[src/rtl/noc_inject_arbiter.sv]
// noc_inject_arbiter: packet-level round-robin arbiter sharing one NoC router
// local sender port among NUM_REQ requesters. A grant is taken on a header
// flit and held until that requester's tail is accepted, so wormhole packets
// never interleave. Flits reach the router through one registered stage.

`ifndef Noc_Data_Width
`define Noc_Data_Width 32
`endif

module noc_inject_arbiter #(
  parameter int NUM_REQ    = 4,
  parameter int DATA_WIDTH = `Noc_Data_Width,
  parameter int GW         = $clog2(NUM_REQ)
) (
  input  logic                          noc_clk,
  input  logic                          noc_rst,
  input  logic [NUM_REQ-1:0]            req_valid,
  output logic [NUM_REQ-1:0]            req_ready,
  input  logic [NUM_REQ*DATA_WIDTH-1:0] req_flit,
  input  logic [NUM_REQ-1:0]            req_is_header,
  input  logic [NUM_REQ-1:0]            req_is_tail,
  output logic                          snd_valid,
  input  logic                          snd_ready,
  output logic [DATA_WIDTH-1:0]         snd_flit,
  output logic                          snd_is_header,
  output logic                          snd_is_tail,
  input  logic                          snd_vc_ready,
  output logic                          busy,
  output logic [GW-1:0]                 cur_grant
);

  typedef enum logic {
    IDLE,
    LOCKED
  } state_t;

  state_t                state;
  logic [GW-1:0]         rr_ptr;

  logic [NUM_REQ-1:0]    cand;
  logic                  found;
  logic [GW-1:0]         sel;
  logic [31:0]           idx;
  logic [GW-1:0]         idx_g;

  logic [DATA_WIDTH-1:0] flit_arr [NUM_REQ];
  logic                  can_load;
  logic                  accept;

  // Split the packed requester flit bus into one word per requester.
  for (genvar i = 0; i < NUM_REQ; i++) begin : g_unpack
    assign flit_arr[i] = req_flit[i*DATA_WIDTH +: DATA_WIDTH];
  end

  assign cand     = req_valid & req_is_header;
  assign can_load = ~snd_valid | snd_ready;
  assign accept   = (state == LOCKED) & req_valid[cur_grant] & can_load;
  assign busy     = (state == LOCKED);

  // Rotating-priority search: first header candidate after rr_ptr, wrapping.
  always_comb begin
    found = 1'b0;
    sel   = '0;
    idx   = '0;
    idx_g = '0;
    for (int unsigned k = 0; k < NUM_REQ; k++) begin
      idx   = (32'(rr_ptr) + 32'd1 + 32'(k)) % 32'(NUM_REQ);
      idx_g = GW'(idx);
      if (!found && cand[idx_g]) begin
        found = 1'b1;
        sel   = idx_g;
      end
    end
  end

  // Only the granted requester sees ready, and only while the output stage can take a flit.
  always_comb begin
    req_ready = '0;
    if (state == LOCKED) begin
      req_ready[cur_grant] = can_load;
    end
  end

  // Arbitration FSM plus the single registered output stage.
  always_ff @(posedge noc_clk or posedge noc_rst) begin
    if (noc_rst) begin
      state         <= IDLE;
      rr_ptr        <= GW'(NUM_REQ - 1);
      cur_grant     <= '0;
      snd_valid     <= 1'b0;
      snd_flit      <= '0;
      snd_is_header <= 1'b0;
      snd_is_tail   <= 1'b0;
    end else begin
      case (state)
        IDLE: begin
          if (snd_vc_ready && found) begin
            cur_grant <= sel;
            state     <= LOCKED;
          end
        end
        LOCKED: begin
          if (accept && req_is_tail[cur_grant]) begin
            state  <= IDLE;
            rr_ptr <= cur_grant;
          end
        end
        default: state <= IDLE;
      endcase

      // A load in the same cycle as a drain keeps the stage full at one flit per cycle.
      if (accept) begin
        snd_valid     <= 1'b1;
        snd_flit      <= flit_arr[cur_grant];
        snd_is_header <= req_is_header[cur_grant];
        snd_is_tail   <= req_is_tail[cur_grant];
      end else if (snd_valid && snd_ready) begin
        snd_valid <= 1'b0;
      end
    end
  end

endmodule

[config.mk]
export PLATFORM = ihp-sg13g2
export DESIGN_NAME = noc_inject_arbiter
export DESIGN_NICKNAME = d
export VERILOG_FILES = /design/src/rtl/noc_inject_arbiter.sv
export SDC_FILE = /design/constraint.sdc
export NUM_CORES = 1
export LEC_CHECK = 0
export BUFFER_PORTS_ARGS = -buffer_cell sg13g2_buf_4
export CORE_MARGIN = 20
export CORE_UTILIZATION = 44
export CTS_CLUSTER_SIZE = 5
export DETAILED_ROUTE_END_ITERATION = 12
export PLACE_DENSITY = 0.89
export SLEW_MARGIN = 0
export SYNTH_ARGS = -nofsm -noshare
export SYNTH_HDL_FRONTEND = slang
export SYNTH_SLANG_ARGS = --single-unit
[constraint.sdc]
create_clock -name noc_clk -period 1.3 [get_ports noc_clk]
set_clock_uncertainty 0.05 [all_clocks]
set_input_delay 0.195 -clock noc_clk [delete_from_list [all_inputs] [get_ports noc_clk]]
set_output_delay 0.195 -clock noc_clk [all_outputs]
set_load 0.01 [all_outputs]
== After elaboration in Yosys (flattened, before gate mapping) ==
Index checks and enable logic that the tools add are counted.

* Bits in registers: 40
* Output and inout port bits: 42
* Logic and storage cells: 72

* $add $sub $neg: 4
* Order comparisons: 7
* Muxes and demuxes: 33
* Bitwise gates (word level): 8
* Reduce and logical (&&, ||, !) cells: 13

{| class="wikitable"
|+ Operators with widths
! kind !! count
|-
| 32-bit binary-select mux with 2-bit select || 1
|-
| 32-bit two-way mux || 2
|-
| 1-bit two-way mux || 16
|-
| 2-bit by 3-bit less-than comparator with 1-bit output (second input constant) || 5
|-
| 1-bit binary-select mux with 2-bit select || 7
|-
| 4-bit AND || 2
|-
| 2-bit two-way mux || 4
|-
| 1-bit logical AND || 7
|-
| 2-bit by 1-bit adder with 2-bit output (second input constant) || 2
|-
| 2-bit adder (second input constant) || 2
|-
| 4-bit two-way mux || 1
|-
| 2-bit AND reduction || 2
|-
| 3-bit greater-or-equal comparator (second input constant) || 1
|-
| 1-bit logical NOT || 3
|-
| 2-bit NOT with 3-bit output || 1
|-
| 1-bit AND || 2
|-
| 1-bit demux with 2-bit select || 1
|-
| 2-bit by 1-bit greater-or-equal comparator with 1-bit output (second input constant) || 1
|-
| 1-bit NOT || 2
|-
| 1-bit case mux with 2 select lines || 1
|-
| 2-bit nonzero test || 1
|-
| 1-bit OR || 1
|}

== Logic depth before layout (Yosys ltp) ==
Gate-level depths: netlist of run 1.

* Depth after elaboration: 16
* Gate-level depth with buffers: 6
* Mapped depth without buffers: 4

== Worst setup path after synthesis of run 1 ==
OpenSTA, ideal clock, no wires.

* Path type: register -> register
* Start: register cur_grant[1]
* End: register snd_flit[11]
* Arrival: 961 ps
* Data required time: 1128 ps
* Setup slack: 168 ps
* Cell stages (with the launch flop): 5
* Clock period less this slack: 1132 ps
* Cells stage by stage: dfrbpq_1 > buf_4 > buf_4 > mux4_1 > mux2_1

* Cells in the longest elaborated chain, start to end: 4
* Elaborated cells on any way between the ends: 8
* Classes of those cells: mux (5); bitwise (3)

{| class="wikitable"
|+ Ends and longest elaborated chain
! what !! RTL line !! RTL
|-
| from (decl) || 29 || <nowiki>output logic [GW-1:0] cur_grant</nowiki>
|-
| from (signal assigned) || 98 || <nowiki>cur_grant <= sel;</nowiki>
|-
| 1-bit binary-select mux with 2-bit select / 2-bit NOT with 3-bit output (equally long branches) || 57, 114 ||
|-
| 1-bit two-way mux (implied by the code) / 32-bit binary-select mux with 2-bit select (equally long branches) || 57, 114 ||
|-
| 1-bit AND / 32-bit two-way mux (equally long branches) (2 in a row) || 57, 114 ||
|-
| to (signal assigned) || 114 || <nowiki>snd_flit <= flit_arr[cur_grant];</nowiki>
|-
| to (decl) || 24 || <nowiki>output logic [DATA_WIDTH-1:0] snd_flit,</nowiki>
|}

Parallel ways exist; a longest one is shown, timed or not. The select of a mux whose other input is x is not followed.
A chain may end at the register's enable or synchronous reset.

== Worst setup path in the final report of run 1 ==
* Start: register cur_grant[1]
* End: output req_ready[3]

* Cells in the longest elaborated chain, start to end: 6
* Elaborated cells on any way between the ends: 7
* Classes of those cells: order compare (2); mux (3); bitwise (1); reduce/logical (1)

{| class="wikitable"
|+ Ends and longest elaborated chain
! what !! RTL line !! RTL
|-
| 2-bit by 3-bit less-than comparator with 1-bit output (implied by the code) / 2-bit by 1-bit greater-or-equal comparator with 1-bit output (equally long branches) || 80 || <nowiki>req_ready[cur_grant] = can_load;</nowiki>
|-
| 1-bit logical AND (implied by the code) || 80 ||
|-
| 1-bit two-way mux (implied by the code) || 80 ||
|-
| 1-bit demux with 2-bit select (*) || 80 ||
|-
| 4-bit AND (no line) (*) || n/a ||
|-
| 4-bit two-way mux (*) || 79 || <nowiki>if (state == LOCKED) begin</nowiki>
|-
| to (decl) || 18 || <nowiki>output logic [NUM_REQ-1:0] req_ready,</nowiki>
|}

Mark *: on every way between the ends. The rest lies on a longest branch, timed or not.

==> results of run 1 <==
==> worst register-to-register path, stage by stage (launching register included) <==
cell,delay (ns)
dfrbpq_1,0.22
buf_1,0.14
buf_1,0.26
mux4_1,0.30
mux2_1,0.12
==> layout by cell type (no fill, tap or decap), types with 3 or more instances in the layout <==
| master | n |
|---|---|
| buf_1 | 10 |
| buf_2 | 5 |
| buf_4 | 198 |
| buf_8 | 6 |
| dfrbpq_1 | 40 |
| inv_1 | 4 |
| mux2_1 | 35 |
| mux4_1 | 35 |
| nand2_1 | 6 |
| nor2_1 | 3 |
| nor3_1 | 3 |
==> final cells by class <==
class	count	area, µm²
Sequential cell	40	1960
Inverter	4	21.8
Clock buffer	9	131
Multi-Input combinational cell	102	2280
Fill cell	355	2040
Timing Repair Buffer	210	3000
==> cells by family (layout without fill, tap and decap cells) <==
family,count (synthesis),after routing
and+or+nand+nor,23,23
AOI/OAI and AO/OA,9,9
DFF,40,40
buffers and inverters,16,223
muxes,70,70
==> where the power goes <==
| group | internal, mW | switching (mW) | total [mW] |
|---|---|---|---|
| clock | 0.253 | 0.254 | 0.507 |
| combinational | 2.48 | 1.19 | 3.68 |
| sequential | 2.55 | 0.268 | 2.82 |
| total | 5.29 | 1.72 | 7.00 |
==> flip-flops by register name, summed over array words and instances (netlist names) <==
name and count:
rr_ptr 2, snd_is_header 1, snd_is_tail 1, cur_grant 2, snd_valid 1, busy 1, snd_flit 32
==> worst min path at each step <==
stage,startpoint,to,slack (ns)
after floorplan,snd_is_tail$_DFFE_PP0P_,snd_is_tail$_DFFE_PP0P_,0.24
after global placement,snd_flit[30]$_DFFE_PP0P_,snd_flit[30]$_DFFE_PP0P_,0.26
after detailed placement,snd_is_tail$_DFFE_PP0P_,snd_is_tail$_DFFE_PP0P_,0.26
after CTS,snd_ready,snd_valid$_DFFE_PP0P_,0.16
after global routing,snd_ready,snd_valid$_DFFE_PP0P_,0.18
final,snd_ready,snd_valid$_DFFE_PP0P_,0.17
==> what timing repair did <==
item                                    in CTS  in global routing
setup buffers                                0                  0
endpoints found under the setup margin       0                  2
resized for setup                            0                  1
==> metal layers <==
metal | GRT usage (%) | vias to the layer above
Metal1 | - | 1116
Metal2 | 23.0 | 889
Metal3 | 14.6 | 22
Metal4 | 0 | 0
Metal5 | 0 | -
==> run metrics, run 1 <==
Unique masters post-synth=22; TritonCTS Buffers=9; first-pass iteration count of the detailed router=4; CP required=1.05 ns; final worst slack=0.0895 ns; total clock sinks=40; top cells by count, synth=40 x dfrbpq_1, 35 x mux2_1, 35 x mux4_1; register area share after synthesis=44.5%; Initial DRC Count=89; GRT Util Overall=9.14%; Max stage delay cell, worst path=dfrbpq_1; GRT overflow=0; share of layout cells above drive strength 1=57.5%; antenna cells=0; full die area=19600 µm²; WL Metal3=5970 µm; DPL Wire Length=12000 µm; initial antenna violation count=0; crit share post-route=93.1%; critical path endpoint=req_ready[3]; CTS tree=built; max-fanout violation count=0; unrepaired setup endpoints after global routing=false; Post-Syn Area=4400 µm²; via count=2027; Simple-Gate Fraction of Synth Area=4.78%; DR top layer=Metal4; complex-gate fraction of the synthesized area=2.27%; biggest area consumer among synthesized cells=dfrbpq_1; minimum clock period=1.21 ns; wl on Metal2=7230 µm; DP Worst Slack=0.0993 ns; cell area after layout=7390 µm²; post-synth top area share=44.5%; P&R area growth vs syn=68.0%; antenna violation net count after detailed routing=0; vias in the first global route=2375; std cell rows=25; Worst Hold Depth=3; routed wire length=13300 µm; worst r2r src=cur_grant[0]$_DFFE_PP0P_; clock-pin transition on the worst setup and hold timing paths=0.04 ns; Die Y=140 µm; delay-heaviest family, CP=flip-flops; final hold vios=0; XOR/XNOR Fraction of Synth Area=0%; critical-path maximum fanout=6; I/O pins=186; R2R depth=4; first-pass GRT wire length=18900 µm; # port buffers=185; Rel. slew slack=89.4%; max-slew violations=0; status=finished clean; DRC=0; CP peak stage delay=0.28 ns; NumNets Final=511; final setup TNS=0 ns; kind of critical path=reg -> out; Setup Viol. Count Final=0; Synth area leaders=dfrbpq_1 45%, mux4_1 30%, mux2_1 14%; num tapcells=0; drt wl/cell=36.4 µm; Pwr per Cell Area=947 nW/µm²; largest net degree at the start of global routing=9; Post-Layout Cell Count=365; RD Place Congestion=0.618; static leakage=212 nW; Post-synth top flop=dfrbpq_1; clock latency on the worst-skew pair=0.22 ns; Max Clock Freq=0.826 GHz; Overall Power=7.00 mW; Mapped Cells=158; Initial Util=46.7%; Worst Path Buf+Inv=2; Die Wd=140 µm; CTS Hold Bufs=0; most frequent cell after synthesis=dfrbpq_1; Hold WS=0.168 ns; Startpoint Class=flip-flop; Vias/cell=5.55; reg-to-reg slack, setup=0.10 ns; CTS root buffer=buf_4; Crit path depth=4; Post-Syn Nets=302; crit end category=primary output; Arr. time, crit path=0.97 ns; clk buf depth=2; slew of the pin with the lowest slew margin=0.265 ns; worst path cell trace=buf_2 -> nand3_1 -> nor2_1 -> buf_4; core area=9430 µm²; Yosys warning total=1; number of synthesized register bits=40; worst vdd ir=9390 µV; mean area per synthesized cell=27.9 µm²; WL Metal4=97 µm; placed inst area=7260 µm²; mux contribution to synthesized area=44.7%; placed cell count=356; Hold WC Path Type=in -> reg; Setup crit start=cur_grant[1]$_DFFE_PP0P_; final core utilization=78.4%; worst r2r dst=snd_flit[27]$_DFFE_PP0P_; # H-tree levels=3; Max Cap Viol=0; largest family of logic cells by synthesized area=multiplexers
No activity file was read; power rests on OpenSTA's default activity.
==> run 2, diff against run 1 <==
--- a/config.mk
+++ b/config.mk
@@ -6,7 +6,6 @@
 export NUM_CORES = 1
 export LEC_CHECK = 0
 export BUFFER_PORTS_ARGS = -buffer_cell sg13g2_buf_4
-export CORE_MARGIN = 20
 export CORE_UTILIZATION = 44
 export CTS_CLUSTER_SIZE = 5
 export DETAILED_ROUTE_END_ITERATION = 12
==> run metrics, run 2 (synthesized netlist as in run 1, its figures left out) <==
status=finished clean; leading registers by flop count=snd_flit (32), cur_grant (2), rr_ptr (2); NumNets Final=516; I/O pins=186; minimum clock period=1.20 ns; # H-tree levels=3; WL Metal3=5700 µm; Arr. time, crit path=1.25 ns; slew of the pin with the lowest slew margin=0.233 ns; GR Layer Usage Metal3=15.1%; final hold vios=0; Die Y=135 µm; CTS root buffer=buf_4; most frequent cells in the layout=197 x buf_4, 40 x dfrbpq_1, 35 x mux4_1, 35 x mux2_1, 18 x buf_1; WL Metal4=130 µm; drt wl/cell=34.9 µm; crit end category=flip-flop; DRC=0; Hold Startpoint=snd_ready; full die area=18200 µm²; num tapcells=0; largest net degree at the start of global routing=9; commonest non-fill, non-tap cell in the layout=buf_4; Biggest register=snd_flit; layer carrying the most global-route usage=Metal2; Post-CTS Setup Inserts=0; max-slew violations=0; Max Cap Viol=0; DPL Wire Length=11500 µm; clock-pin transition on the worst setup and hold timing paths=0.04 ns; Metal4 Use GR=0%; GRT overflow=0; final setup TNS=0 ns; worst r2r dst=snd_flit[28]$_DFFE_PP0P_; Die Wd=135 µm; Pwr per Cell Area=942 nW/µm²; antenna violation net count after detailed routing=0; multi-input logic area=2280 µm²; CP required=1.35 ns; crit share post-route=92.0%; max-fanout violation count=0; share of layout cells above drive strength 1=55.9%; routed wire length=12900 µm; worst vdd ir=16600 µV; RD Place Congestion=0.605; Worst Hold Depth=3; clk buf depth=2; first-pass GRT wire length=18600 µm; Setup crit start=cur_grant[0]$_DFFE_PP0P_; register area=1960 µm²; Vias/cell=5.66; critical-path maximum fanout=8; total clock sinks=40; Startpoint Class=flip-flop; static leakage=226 nW; Hold WC Path Type=in -> reg; Rel. slew slack=90.7%; worst r2r src=cur_grant[0]$_DFFE_PP0P_; reg-to-reg slack, setup=0.10 ns; Max Clock Freq=0.836 GHz; via count=2096; wl on Metal2=7070 µm; initial antenna violation count=0; TritonCTS Buffers=9; # port buffers=185; core area=9770 µm²; vias in the first global route=2377; std cell rows=26; first-pass iteration count of the detailed router=4; unrepaired setup endpoints after global routing=false; clock latency on the worst-skew pair=0.22 ns; Endpoint, Worst Hold=snd_valid$_DFFE_PP0P_; antenna cells=0; P&R area growth vs syn=67.6%; GRT Util Overall=9.72%; R2R depth=5; max FFs per register=32; Hold WS=0.186 ns; kind of critical path=reg -> reg; Initial DRC Count=97; Setup Viol. Count Final=0; CTS tree=built; Metal2 global-route usage=25.0%; fillers=406; Initial Util=45.1%
[run 2: what timing repair did]
| item | in CTS | in global routing |
|---|---|---|
| pin swaps | 0 | 0 |
| endpoints found under the setup margin | 1 | 12 |
| hold buffers | 0 | 0 |
| gates resized for setup | 1 | 2 |
[run 2: metal layers]
layer	part of all wire, %	vias to the layer above
Metal1	-	1127
Metal2	55	942
Metal3	44	27
Metal4	1.0	0
Metal5	0	-
[run 2: power by group]
part / total [mW] / switching (mW) / internal, mW
clock network: 0.506 / 0.252 / 0.253
logic: 3.65 / 1.22 / 2.43
registers: 2.80 / 0.248 / 2.55
[run 2: stage by stage]
step	power [mW]	area, µm²	std cells	setup WS, ns	utilization (%)
5_1_grt	7.30	7380	370	0.00300	75.5
2_1_floorplan	5.02	4400	158	0.151	-
6_report	6.95	7380	370	0.103	75.5
4_1_cts	7.00	7370	370	0.0213	75.5
3_3_place_gp	6.42	7240	361	0.0823	74.1
3_5_place_dp	6.50	7240	361	0.0400	74.1
[run 2: worst max-delay path, stage by stage, from the launching register on]
cell and delay [ns]:
dfrbpq_1 0.22, mux4_1 0.24, nand3_1 0.06, buf_4 0.13, buf_2 0.16, mux2_1 0.21
[run 2: worst max path at each step]
stage	end	slack, ns	cells after the start
5_1_grt	req_ready[1]	0.003	4
3_3_place_gp	snd_flit[11]$_DFFE_PP0P_	0.08	6
3_5_place_dp	snd_flit[16]$_DFFE_PP0P_	0.04	6
2_1_floorplan	busy$_DFF_PP0_	0.15	1
4_1_cts	req_ready[1]	0.02	4
6_report	snd_flit[28]$_DFFE_PP0P_	0.10	5
[run 2: cell type report]
| class | instances | share of cell area, % |
|---|---|---|
| multi-input combinational | 102 | 30.9 |
| sequential | 40 | 26.6 |
| clock buffer | 9 | 1.77 |
| timing repair buffer | 215 | 40.5 |
| inverter | 4 | 0.295 |
==> run 3, diff against run 2 <==
--- a/config.mk
+++ b/config.mk
@@ -6,10 +6,11 @@
 export NUM_CORES = 1
 export LEC_CHECK = 0
 export BUFFER_PORTS_ARGS = -buffer_cell sg13g2_buf_4
-export CORE_UTILIZATION = 44
+export CAP_MARGIN = 20
+export CORE_UTILIZATION = 25
 export CTS_CLUSTER_SIZE = 5
 export DETAILED_ROUTE_END_ITERATION = 12
-export PLACE_DENSITY = 0.89
+export PLACE_DENSITY = 0.58
 export SLEW_MARGIN = 0
 export SYNTH_ARGS = -nofsm -noshare
 export SYNTH_HDL_FRONTEND = slang
==> constraint.sdc (replaced) <==
create_clock -name noc_clk -period 1.4 [get_ports noc_clk]
set_clock_uncertainty 0.05 [all_clocks]
set_input_delay 0.21 -clock noc_clk [delete_from_list [all_inputs] [get_ports noc_clk]]
set_output_delay 0.21 -clock noc_clk [all_outputs]
set_load 0.01 [all_outputs]
==> run metrics, run 3 (synthesized netlist as in run 1, its figures left out) <==
first-pass iteration count of the detailed router=4; Die Y=168 µm; max-slew violations=0; total clock sinks=40; switch share=24.7%; antenna violation net count after detailed routing=0; GRT Util Overall=6.43%; num tapcells=0; P_int=4.81 mW; final core utilization=43.2%; via count=2063; max-fanout violation count=0; Initial DRC Count=76; reg-to-reg slack, setup=0.12 ns; most frequent cells in the layout=197 x buf_4, 40 x dfrbpq_1, 35 x mux4_1, 35 x mux2_1, 15 x buf_1; Rel. slew slack=90.2%; TritonCTS Buffers=9; Arr. time, crit path=1.34 ns; # H-tree levels=3; status=finished clean; P_sw=1.58 mW; CTS Hold Bufs=0; first-pass GRT wire length=19500 µm; static leakage=673 nW; initial antenna violation count=0; # port buffers=185; core area=17000 µm²; Startpoint Class=flip-flop; Endpoint, Worst Hold=snd_valid$_DFFE_PP0P_; commonest non-fill, non-tap cell in the layout=buf_4; share of layout cells above drive strength 1=56.6%; crit share post-route=91.8%; Hold Startpoint=snd_ready; clk buf depth=2; antenna cells=0; largest net degree at the start of global routing=9; leading registers by flop count=snd_flit (32), cur_grant (2), rr_ptr (2); power share of the clock group=7.5%; clock-pin transition on the worst setup and hold timing paths=0.04 ns; kind of critical path=reg -> reg; fillers=994; critical-path maximum fanout=6; DPL Wire Length=11500 µm; Pwr per Cell Area=873 nW/µm²; final setup TNS=0 ns; vias in the first global route=2532; worst vdd ir=14900 µV; R2R depth=6; Die Wd=168 µm; minimum clock period=1.28 ns; CP required=1.46 ns; clock latency on the worst-skew pair=0.22 ns; RD Place Congestion=0.582; drt wl/cell=35.2 µm; DRC=0; Biggest register=snd_flit; Sequential Power Share=40.6%; routed wire length=13000 µm; Max Clock Freq=0.778 GHz; GRT overflow=0; P&R area growth vs syn=66.5%; Worst Hold Depth=3; Vias/cell=5.59; max FFs per register=32; std cell rows=34; power share of the combinational group=52.0%; unrepaired setup endpoints after global routing=false; final hold vios=0; Initial Util=25.9%; I/O pins=186; Hold WC Path Type=in -> reg; worst r2r src=cur_grant[0]$_DFFE_PP0P_; full die area=28100 µm²; NumNets Final=515; crit end category=flip-flop; CTS root buffer=buf_4; CTS tree=built; worst r2r dst=snd_flit[2]$_DFFE_PP0P_; slew of the pin with the lowest slew margin=0.246 ns; Setup Viol. Count Final=0; Max Cap Viol=0
-- run 3: cell types whose count changed in the layout (fill, tap and decap cells not counted) --
cell | before | now
buf_2 | 6 | 11
buf_1 | 18 | 15
buf_8 | 3 | 0
-- run 3: worst max path at each step --
stage	cells past startpoint	to	start	slack, ns
after global placement	6	snd_flit[14]$_DFFE_PP0P_	req_valid[2]	0.08
final	6	snd_flit[2]$_DFFE_PP0P_	cur_grant[0]$_DFFE_PP0P_	0.12
after global routing	6	snd_flit[2]$_DFFE_PP0P_	cur_grant[0]$_DFFE_PP0P_	0.000006
after CTS	4	req_ready[1]	cur_grant[0]$_DFFE_PP0P_	0.07
after detailed placement	6	snd_flit[13]$_DFFE_PP0P_	req_valid[2]	0.07
after floorplan	1	busy$_DFF_PP0_	noc_rst	0.24
-- run 3: timing repair --
item	CTS	global route
setup buffers	0	1
resized for setup	0	1
hold endpoints to repair	0	0
setup endpoints to repair	0	8
-- run 3: critical path: stages, from the launching register on --
cell	delay, ns
dfrbpq_1	0.23
mux4_1	0.26
nand3_1	0.07
buf_4	0.11
buf_1	0.10
buf_1	0.17
mux2_1	0.19
-- run 3: metrics by stage --
stage               total power [mW]  hold slack [ns]  setup slack [ns]  cells  cell area (µm²)
global placement                5.96            0.234            0.0762    359             7180
global route                    6.75            0.172        0.00000633    369             7330
CTS                             6.46            0.168            0.0747    368             7310
finish                          6.40            0.187             0.115    369             7330
floorplan                       4.66            0.241             0.236    158             4400
detailed placement              5.97            0.239            0.0745    359             7180
-- run 3: final cells by class --
type / count / area, µm² / share of cell area (%)
timing repair buffer: 214 / 2940 / 40.1
sequential: 40 / 1960 / 26.7
multi-input combinational: 102 / 2280 / 31.1
inverter: 4 / 21.8 / 0.297
clock buffer: 9 / 131 / 1.78
-- run 3: metal layers --
metal   wire, µm  global-route usage, %  up-vias
Metal2      6210                   14.1      928
Metal4        73                      0        0
Metal5         0                      0        -
Metal3      6720                   11.8       13
Metal1         -                      -     1122
-- run 3: power groups by stage --
| stage | Clock (mW) | Combinational [mW] | Sequential [mW] |
|---|---|---|---|
| 2_1_floorplan | 0 | 1.99 | 2.67 |
| 3_3_place_gp | 0 | 3.34 | 2.62 |
| 3_5_place_dp | 0 | 3.35 | 2.62 |
| 4_1_cts | 0.498 | 3.35 | 2.61 |
| 5_1_grt | 0.537 | 3.55 | 2.66 |
| 6_report | 0.479 | 3.32 | 2.59 |
